`config.mk`:
```
export PLATFORM = asap7
export DESIGN_NAME = div_ctrl
export DESIGN_NICKNAME = d
export VERILOG_FILES = /design/src/rtl/div_ctrl.sv
export SDC_FILE = /design/constraint.sdc
export NUM_CORES = 1
export LEC_CHECK = 0
export BUFFER_PORTS_ARGS = -buffer_cell BUFx3_ASAP7_75t_R
export CELL_PAD_IN_SITES_DETAIL_PLACEMENT = 1
export CELL_PAD_IN_SITES_GLOBAL_PLACEMENT = 1
export CORE_MARGIN = 3
export CORE_UTILIZATION = 40
export CORNER = BC
export CTS_CLUSTER_SIZE = 24
export DETAILED_ROUTE_END_ITERATION = 8
export GPL_ROUTABILITY_DRIVEN = 0
export PLACE_DENSITY_LB_ADDON = 0.1
export SLEW_MARGIN = 10
export SYNTH_ARGS = -nofsm -noshare
export SYNTH_HDL_FRONTEND = slang
export SYNTH_SLANG_ARGS = --single-unit
```
`constraint.sdc`:
```
# times in ps, capacitances in fF
create_clock -name clock -period 320 [get_ports clock]
set_clock_uncertainty 5 [all_clocks]
set_input_delay 0 -clock clock [delete_from_list [all_inputs] [get_ports clock]]
set_output_delay 0 -clock clock [all_outputs]
set_load 2 [all_outputs]
```
`src/rtl/div_ctrl.sv`:
```
// Multicycle restoring divider for MIPS div/divu: quotient to lo, remainder to hi.
// One quotient bit per clock, then a sign-fix cycle; divide-by-zero exits via ERR.
module div_ctrl #(
  parameter int unsigned WIDTH = 32
) (
  input  logic             clock,
  input  logic             reset,
  input  logic             start,
  input  logic             is_unsigned,
  input  logic [WIDTH-1:0] dividend,
  input  logic [WIDTH-1:0] divisor,
  output logic [WIDTH-1:0] lo,
  output logic [WIDTH-1:0] hi,
  output logic             busy,
  output logic             done,
  output logic             div_zero
);

  localparam int unsigned CW = (WIDTH > 1) ? $clog2(WIDTH) : 1;

  typedef enum logic [2:0] {
    S_IDLE,
    S_CALC,
    S_FIX,
    S_DONE,
    S_ERR
  } state_t;

  state_t           state_q, state_d;
  logic [WIDTH-1:0] q_q, q_d;
  logic [WIDTH-1:0] r_q, r_d;
  logic [WIDTH-1:0] d_q, d_d;
  logic [CW-1:0]    cnt_q, cnt_d;
  logic             qneg_q, qneg_d;
  logic             rneg_q, rneg_d;
  logic [WIDTH-1:0] lo_d, hi_d;
  logic             busy_d, done_d, dz_d;

  // Operand signs and magnitudes; the most negative value maps to itself as unsigned.
  logic             a_neg, b_neg;
  logic [WIDTH-1:0] a_mag, b_mag;
  assign a_neg = ~is_unsigned & dividend[WIDTH-1];
  assign b_neg = ~is_unsigned & divisor[WIDTH-1];
  assign a_mag = a_neg ? WIDTH'(-dividend) : dividend;
  assign b_mag = b_neg ? WIDTH'(-divisor) : divisor;

  // One restoring step: shift next dividend bit into the WIDTH+1 bit partial remainder.
  logic [WIDTH:0]   rem_sh;
  logic             ge;
  logic [WIDTH-1:0] rem_sub;
  assign rem_sh  = {r_q, q_q[WIDTH-1]};
  assign ge      = (rem_sh >= {1'b0, d_q});
  assign rem_sub = WIDTH'(rem_sh - {1'b0, d_q});

  always_comb begin
    state_d = state_q;
    q_d     = q_q;
    r_d     = r_q;
    d_d     = d_q;
    cnt_d   = cnt_q;
    qneg_d  = qneg_q;
    rneg_d  = rneg_q;
    lo_d    = lo;
    hi_d    = hi;
    busy_d  = 1'b0;
    done_d  = 1'b0;
    dz_d    = 1'b0;
    case (state_q)
      S_IDLE, S_DONE: begin
        state_d = S_IDLE;
        if (start) begin
          if (divisor == '0) begin
            state_d = S_ERR;
            done_d  = 1'b1;
            dz_d    = 1'b1;
          end else begin
            state_d = S_CALC;
            busy_d  = 1'b1;
            q_d     = a_mag;
            d_d     = b_mag;
            r_d     = '0;
            cnt_d   = '0;
            qneg_d  = a_neg ^ b_neg;
            rneg_d  = a_neg;
          end
        end
      end
      S_CALC: begin
        busy_d = 1'b1;
        q_d    = {q_q[WIDTH-2:0], ge};
        r_d    = ge ? rem_sub : rem_sh[WIDTH-1:0];
        cnt_d  = cnt_q + CW'(1);
        if (cnt_q == CW'(WIDTH - 1)) state_d = S_FIX;
      end
      S_FIX: begin
        lo_d    = qneg_q ? WIDTH'(-q_q) : q_q;
        hi_d    = rneg_q ? WIDTH'(-r_q) : r_q;
        done_d  = 1'b1;
        state_d = S_DONE;
      end
      S_ERR:   state_d = S_IDLE;
      default: state_d = S_IDLE;
    endcase
  end

  always_ff @(posedge clock or negedge reset) begin
    if (!reset) begin
      state_q  <= S_IDLE;
      q_q      <= '0;
      r_q      <= '0;
      d_q      <= '0;
      cnt_q    <= '0;
      qneg_q   <= 1'b0;
      rneg_q   <= 1'b0;
      lo       <= '0;
      hi       <= '0;
      busy     <= 1'b0;
      done     <= 1'b0;
      div_zero <= 1'b0;
    end else begin
      state_q  <= state_d;
      q_q      <= q_d;
      r_q      <= r_d;
      d_q      <= d_d;
      cnt_q    <= cnt_d;
      qneg_q   <= qneg_d;
      rneg_q   <= rneg_d;
      lo       <= lo_d;
      hi       <= hi_d;
      busy     <= busy_d;
      done     <= done_d;
      div_zero <= dz_d;
    end
  end

endmodule
```
After elaboration in Yosys (flattened, before gate mapping)
Index checks and enable logic that the tools add are counted.
{ "totals": {"register_bits": 173, "latchBits": 0, "mem_bits_rw": 0, "rom_bits": 0, "inputBits": 68, "memories": 0} }
{ "op_classes": {"addsub": 6, "mul": 0, "div_mod_pow": 0, "order_cmp": 1, "n_eq_ne": 7, "shifts": 0, "mux": 25, "bitwise": 5, "n_reduce_logical": 6} }
{ "ops": {"columns": ["operator", "n"], "rows": [
  ["32-bit 2-to-1 mux", 9],
  ["32-bit negator", 4],
  ["32-bit one-hot mux with 2 select lines", 2],
  ["33-bit by 32-bit greater-or-equal comparator with 1-bit output", 1],
  ["32-bit logical NOT", 1],
  ["32-bit subtractor", 1],
  ["5-bit 2-to-1 mux", 2],
  ["5-bit one-hot mux with 2 select lines", 1],
  ["3-bit 2-to-1 mux", 3],
  ["3-bit one-hot mux with 3 select lines", 1],
  ["3-bit by 2-bit equality test with 1-bit output (second input constant)", 2],
  ["2-bit inequality test (second input constant)", 3],
  ["3-bit AND reduction", 2],
  ["5-bit by 1-bit adder with 5-bit output (second input constant)", 1],
  ["5-bit equality test (second input constant)", 1],
  ["1-bit 2-to-1 mux", 5],
  ["1-bit one-hot mux with 2 select lines", 2],
  ["3-bit by 1-bit equality test with 1-bit output (second input constant)", 1],
  ["3-bit logical NOT", 1],
  ["1-bit AND", 2],
  ["1-bit inverter", 2],
  ["2-bit nonzero test", 1],
  ["2-bit OR reduction", 1],
  ["1-bit XOR", 1]
]} }

Depth between registers and ports, before layout
Gate-level depths: netlist of run 1.
{ "depth": {"word_depth": 6, "mapped_depth": 12, "depth_no_buf": 11} }

Least setup slack after synthesis of run 1
Ideal clock, no wire load.
{ "synth_path": {"kind": "flip-flop to flip-flop", "start": "reg r_q[0]", "end": "reg hi[29]", "setup_time_ps": 14.8, "t_arrival_ps": 318.0, "required_ps": 300.2, "slack_ps": -17.7, "stages_incl_launch_ff": 11, "path_buffers": 1, "period_less_slack_ps": 337.7, "cell_sequence": "DFFASRHQNx1 -> AND3x1 -> AND5x1 -> AND5x1 -> AND5x2 -> AND3x1 -> BUFx2 -> AND4x1 -> OR3x1 -> AND3x1 -> AO21x1"} }
{ "synth_between": {"elab_chain_cells": 2} }
{ "synth_rtl": {"columns": ["item", "line_no", "rtl"], "rows": [
  ["start: declaration", "31", "logic [WIDTH-1:0] r_q, r_d;"],
  ["start signal: assignment", "123", "r_q <= r_d;"],
  ["32-bit negator", "97", "hi_d = rneg_q ? WIDTH'(-r_q) : r_q;"],
  ["32-bit 2-to-1 mux", "97", null],
  ["end signal: assignment", "129", "hi <= hi_d;"],
  ["end: declaration", "13", "output logic [WIDTH-1:0] hi,"]
]} }
Every way passes these cells.
A chain may end at the register's enable or synchronous reset.

Worst setup path in the final report of run 1
{ "layout_path": {"start": "reg r_q[26]", "end": "reg r_q[2]"} }
{ "layout_between": {"elab_chain_cells": 3} }
{ "layout_rtl": {"columns": ["item", "line_no", "rtl"], "rows": [
  ["33-bit by 32-bit greater-or-equal comparator with 1-bit output", "52", "assign ge = (rem_sh >= {1'b0, d_q});"],
  ["32-bit 2-to-1 mux", "91", "r_d = ge ? rem_sub : rem_sh[WIDTH-1:0];"],
  ["32-bit one-hot mux with 2 select lines", "68", "case (state_q)"]
]} }
Every way passes these cells.

==> results_dict.tcl, run 1 <==
set metrics [dict create \
    status "finished clean" \
    clk_latency_ps 73 \
    period_share 0.982 \
    antenna_cells 0 \
    layout_min_cycle_time_ps 314 \
    r2r_cells 9 \
    die_y_um 28.2 \
    final_common_cell "BUFx2" \
    crit_path_end_kind "register" \
    synth_top_cells_by_area "DFFASRHQNx1, XNOR2x2, OA21x2, AO21x1, AND2x2" \
    syn2layout_area_growth_pct 28.4 \
    core_region_area_um2 484 \
    drv_slew 0 \
    ys.flop_type "DFFASRHQNx1" \
    maxCapViolCount 0 \
    cts_buffer_depth 2 \
    hold_path.class "input port to register" \
    critical_path_depth 9 \
    wirelength_um 5630 \
    synth_top_area_frac 0.333 \
    dr.pass1.iters 4 \
    dp.cells 1933 \
    synthCells 1464 \
    die_area_um2 795 \
    cts-root-buf "BUFx8" \
    setup_viol 0 \
    cts_tree "done" \
    dp_hpwl_um 4050 \
    antenna_left 0 \
    cts_buffers 17 \
    timing.rr.start "r_q[26]" \
    path_buf_inv 1 \
    rr_endpoint "r_q[2]" \
    layout_common_cells "BUFx2, BUFx3, DFFASRHQNx1, TIEHIx1, AO21x1" \
    start_util 0.407 \
    vias_per_cell 7.17 \
    cp_top_family "simple AND/OR/NAND/NOR gates" \
    reg2reg_slack_ps 6 \
    io_pins 135 \
    clock_sinks 173 \
    ir_drop_uv 9280 \
    path_max_fanout 27 \
    grt-ovfl-total 0 \
    rows 81 \
    htree_levels 4 \
    worst-slew-pin-transition_ps 240 \
    synth-async-reset-ratio 1.00 \
    rsz0062_at_grt "no" \
    cp-startpoint "r_q[26]" \
    ys_types 43 \
    synth.avg_cell_area_um2 0.135 \
    clkSlewWorstSetupHoldPaths_ps 12 \
    nets 2144 \
    grt_pass1_vias 15200 \
    ys_warn_count 1 \
    grt_pass1_wl_um 8520 \
    ys_seq_elements 173 \
    required_ps 370 \
    drive_above_1_share 0.500 \
    cp.arrival_ps 364 \
    max-slew-margin-rel 0.248 \
    drc 0 \
    drtIter0Drc 372 \
    leakagePower_nw 155 \
    slowest_delay_ps 51 \
    synth_top_cell_by_area "DFFASRHQNx1" \
    syn_area_um2 197 \
    hold_viol_final 0 \
    instances_no_fill 2250 \
    path_cells "XNOR2x2 > AND4x2 > AND5x1 > AND3x1 > AO221x2 > NOR2x2 > BUFx10 > OR3x1 > AO32x1" \
    cp-start-kind "register" \
    chipWidth_um 28.2 \
    portBuffers 134 \
    route.vias.total 16100 \
    slowest_stage "DFFASRHQNx1" \
    synth-seq-area-share 0.333 \
    path_class "register to register" \
    post-route-util 0.523 \
    grt.total_usage 0.0844 \
    cp-endpoint "r_q[2]" \
    power_density_nw_per_um2 31700 \
    max_freq_ghz 3.18 \
    wl_per_cell_um 2.50 \
    grt_max_degree 77 \
]
Yosys cell counts, types with 34 or more instances:
cell type / number
DFFASRHQNx1: 173
AO21x1: 129
OA21x2: 127
INVx1: 125
XNOR2x2: 110
BUFx2: 98
AND2x2: 96
NAND2x1: 88
OR3x1: 76
OAI21x1: 59
AND3x1: 57
XOR2x2: 50
AND4x1: 34
logic make-up after synthesis:
| group | Yosys count | synth area share |
|---|---|---|
| simple gates | 432 | 0.202 |
| xor+xnor | 160 | 0.130 |
| compound gates | 460 | 0.262 |
| other cells | 1 | 0.000222 |
| fa+ha+maj | 11 | 0.00769 |
| buf+inv | 227 | 0.0656 |
| flops | 173 | 0.333 |
power by group:
part | internal, mW | switching, mW | total [mW]
clock | 0.553 | 0.400 | 0.954
sequential | 1.25 | 0.374 | 1.62
combinational | 2.99 | 2.46 | 5.45
how the worst min path moves through the flow:
stage / cells after the start / slack, ps / to / from
after floorplan: 0 / -22 / busy / reset
after global placement: 3 / 14 / qneg_q / is_unsigned
after detailed placement: 3 / 14 / qneg_q / is_unsigned
after CTS: 7 / 0.7 / qneg_q / dividend[31]
after global routing: 7 / 1 / d_q[16] / divisor[16]
final: 8 / 4 / d_q[20] / divisor[20]
through the flow:
step / TNS (ps) / hold WS, ps / power, mW / worst slack (ps) / instance area (µm²)
6_report: 0 / 4.29 / 8.02 / 5.90 / 253
5_1_grt: 0 / 1.18 / 8.31 / 0.0555 / 253
4_1_cts: 0 / 0.652 / 7.97 / 4.07 / 252
3_5_place_dp: 0 / 13.6 / 6.73 / 0.540 / 224
3_3_place_gp: 0 / 13.5 / 6.69 / 3.85 / 224
2_1_floorplan: -1.77 / -21.9 / 5.94 / -0.413 / 205
registers in the layout (all words and copies together), names as in the netlist:
name	cells
state_q	3
rneg_q	1
cnt_q	5
q_q	32
div_zero	1
d_q	32
qneg_q	1
done	1
busy	1
hi	32
r_q	32
lo	32
cell type report:
type                       count  area (µm²)
clock inverter                12        2.26
inverter                     126        5.54
tap                          162        4.72
fill                        3478         231
sequential                   173        65.6
clock buffer                  20        5.79
tie                          173        7.57
multi-input combinational   1063         119
timing repair buffer         521        42.5
tightest hold or removal path, cell delays in order:
cell,delay [ps]
BUFx2,10
BUFx3,12
BUFx2,13
XNOR2x2,15
BUFx2,12
NAND2x1,6
BUFx2,14
OA21x2,11
layer usage:
| layer | track usage | vias up | routed length (µm) |
|---|---|---|---|
| M1 | - | 6141 | - |
| M2 | 0.198 | 9219 | 2330 |
| M3 | 0.166 | 667 | 2690 |
| M4 | 0.0275 | 99 | 472 |
| M5 | 0.0192 | 2 | 142 |
| M6 | 0 | 2 | 0 |
| M7 | 0 | - | 0 |
what timing repair did:
action                                 in CTS  in global routing
setup endpoints to repair                   2                 23
setup buffers                               2                  6
pin swaps                                   0                  2
hold buffers                              269                  7
cloned                                      0                  1
endpoints found under the hold margin     144                  7
Power figures use the tool's default switching activity.
==> run 2: changes to the inputs <==
--- a/config.mk
+++ b/config.mk
@@ -5,6 +5,7 @@
 export SDC_FILE = /design/constraint.sdc
 export NUM_CORES = 1
 export LEC_CHECK = 0
+export ABC_AREA = 1
 export BUFFER_PORTS_ARGS = -buffer_cell BUFx3_ASAP7_75t_R
 export CELL_PAD_IN_SITES_DETAIL_PLACEMENT = 1
 export CELL_PAD_IN_SITES_GLOBAL_PLACEMENT = 1
==> run 2 against run 1 <==
Compared with the run above:
- flip-flop and latch count did not move
- wire length rose by 3.6%
- total power rose by 16%
- setup slack improved by 6.1 ps
- core utilization fell by 1.2 points
- synthesized cell count rose by 18%
- largest power group unchanged
==> results_dict.tcl, run 2 <==
set metrics [dict create \
    leakagePower_nw 148 \
    max_freq_ghz 3.25 \
    syn2layout_area_growth_pct 24.7 \
    hold_path.class "input port to asynchronous set/reset pin" \
    multi_input_area_um2 131 \
    grt.total_usage 0.0826 \
    final_common_cell "BUFx2" \
    synth_top_area_frac 0.305 \
    power_density_nw_per_um2 34700 \
    wl_m2_um 2540 \
    cp.arrival_ps 349 \
    wl_m4_um 471 \
    m3_length_um 2670 \
    antenna_left 0 \
    grt_pass1_wl_um 8900 \
    tns_ps 0 \
    route.vias.total 16700 \
    grt_pass1_vias 16100 \
    cts_hold_buf 316 \
    die_area_um2 851 \
    synth_common_cells "INVx1, NOR2x1, DFFASRHQNx1" \
    synth_top_cells_by_area "DFFASRHQNx1, NOR2x1, OAI21x1, XOR2x2, NAND2x1" \
    ir_drop_uv 8310 \
    start_util 0.410 \
    vias_per_cell 6.61 \
    gr-usage-m3 0.158 \
    max-slew-margin-rel 0.576 \
    clock_sinks 173 \
    busiest_layer "M2" \
    fin_hold_ws_ps 2.67 \
    status "finished clean" \
    portBuffers 134 \
    ys.flop_type "DFFASRHQNx1" \
    synth_top_cell_by_area "DFFASRHQNx1" \
    synth.avg_cell_area_um2 0.124 \
    drc 0 \
    period_share 0.962 \
    ys_types 45 \
    antenna_cells 0 \
    dp.cells 2181 \
    cts_resized 0 \
    grt-ovfl-total 0 \
    maxCapViolCount 0 \
    ys_warn_count 1 \
    io_pins 135 \
    postCtsSetupBuffers 0 \
    worst-slew-pin-transition_ps 136 \
    rows 84 \
    setup_viol 0 \
    drive_above_1_share 0.355 \
    core_region_area_um2 524 \
    cts_buffer_depth 2 \
    hold_viol_final 0 \
    dr.pass1.iters 4 \
    grtUsagem2 0.198 \
    synthCells 1732 \
    nets 2417 \
    cts_tree "done" \
    seq_area_um2 65.6 \
    r2r_cells 15 \
    cp-start-kind "register" \
    dp_hpwl_um 4430 \
    layout_common_cells "BUFx2, INVx1, NOR2x1, DFFASRHQNx1, TIEHIx1" \
    path_class "register to register" \
    grt_max_degree 54 \
    chipWidth_um 29.2 \
    instances_no_fill 2529 \
    syn_area_um2 215 \
    die_y_um 29.2 \
    rsz0062_at_grt "no" \
    synth-seq-area-share 0.305 \
    crit_path_end_kind "register" \
    nFillCells 3855 \
    cts-root-buf "BUFx8" \
    clk_latency_ps 70 \
    drtIter0Drc 256 \
    ys_seq_elements 173 \
    synth-async-reset-ratio 1.00 \
    path_max_fanout 21 \
    drv_slew 0 \
    clkSlewWorstSetupHoldPaths_ps 11 \
    power_mw 9.30 \
    cts_buffers 17 \
    wl_per_cell_um 2.31 \
    required_ps 361 \
    use_m4 0.0264 \
    layout_min_cycle_time_ps 308 \
    yosysMostFrequentCell "INVx1" \
    htree_levels 4 \
    wirelength_um 5830 \
]
run 2: cell count changes in the layout (fill, tap and decap cells not counted), moves of 28 or more:
cell,previous run,this run
XNOR2x2,110,51
OR2x2,33,5
BUFx2,277,317
OR3x1,75,5
NAND2x1,88,170
OA21x2,127,30
AOI21x1,16,99
XOR2x2,50,99
INVx1,124,277
OAI21x1,59,146
NOR2x1,10,204
BUFx3,230,171
run 2: layout make-up:
type / instances / share of cell area
tie cells: 173 / 0.0283
clock inverters: 9 / 0.00484
inverters: 281 / 0.0463
repair buffers: 495 / 0.146
clock buffers: 23 / 0.0238
multi-input cells: 1207 / 0.488
well taps: 168 / 0.0183
flip-flops and latches: 173 / 0.245
run 2: cell families (layout without fill, tap and decap cells):
logic type	after synthesis	after routing	share of synthesized area
XOR/XNOR	151	151	0.113
AND/OR/NAND/NOR	594	594	0.262
buffers and inverters	351	808	0.0873
flip-flops	173	173	0.305
other	1	173	0.000204
adder cells (fa/ha/maj)	5	5	0.00339
AO/OA/AOI/OAI	457	457	0.229
run 2: routing by layer:
layer	share of wire	vias to the layer above
M6	0	0
M7	0	-
M3	0.46	597
M4	0.081	94
M5	0.024	0
M2	0.44	9487
M1	-	6531
run 2: path summary, 6_finish.rpt:
kind	start	to	slack, ps
min in group clock	divisor[6]	d_q[6]	6
setup / recovery	r_q[0]	q_q[0]	12
setup reg to reg	r_q[0]	q_q[0]	12
max in group asynchronous	reset	lo[23]	187
hold reg to reg	lo[4]	lo[4]	35
hold / removal	reset	r_q[23]	3
run 2: report_power, final:
part | internal, mW | switching, mW | total (mW) | leakage, nW
clock network | 0.590 | 0.381 | 0.972 | 7.01
logic | 2.99 | 3.53 | 6.52 | 121
registers | 1.39 | 0.425 | 1.81 | 19.7
total | 4.96 | 4.34 | 9.30 | 148
run 2: worst max-delay path, cell delays in order, from the launching register on:
cell and delay [ps]:
DFFASRHQNx1 52, BUFx3 23, XNOR2x2 23, NAND2x1 10, INVx1 9, OAI21x1 8
OAI21x1 17, NAND2x1 14, AOI21x1 15, OAI21x1 12, NAND2x2 18, BUFx6f 24
OAI22x1 14, BUFx2 18, NOR2x1 6, BUFx2 12
run 2: stage by stage:
stage | setup slack [ps] | util | instance area, µm²
after floorplan | 42.8 | - | 222
after global placement | 36.3 | 0.452 | 237
after detailed placement | 32.2 | 0.452 | 237
after CTS | 12.4 | 0.511 | 268
after global routing | 2.75 | 0.511 | 268
final | 12.0 | 0.511 | 268
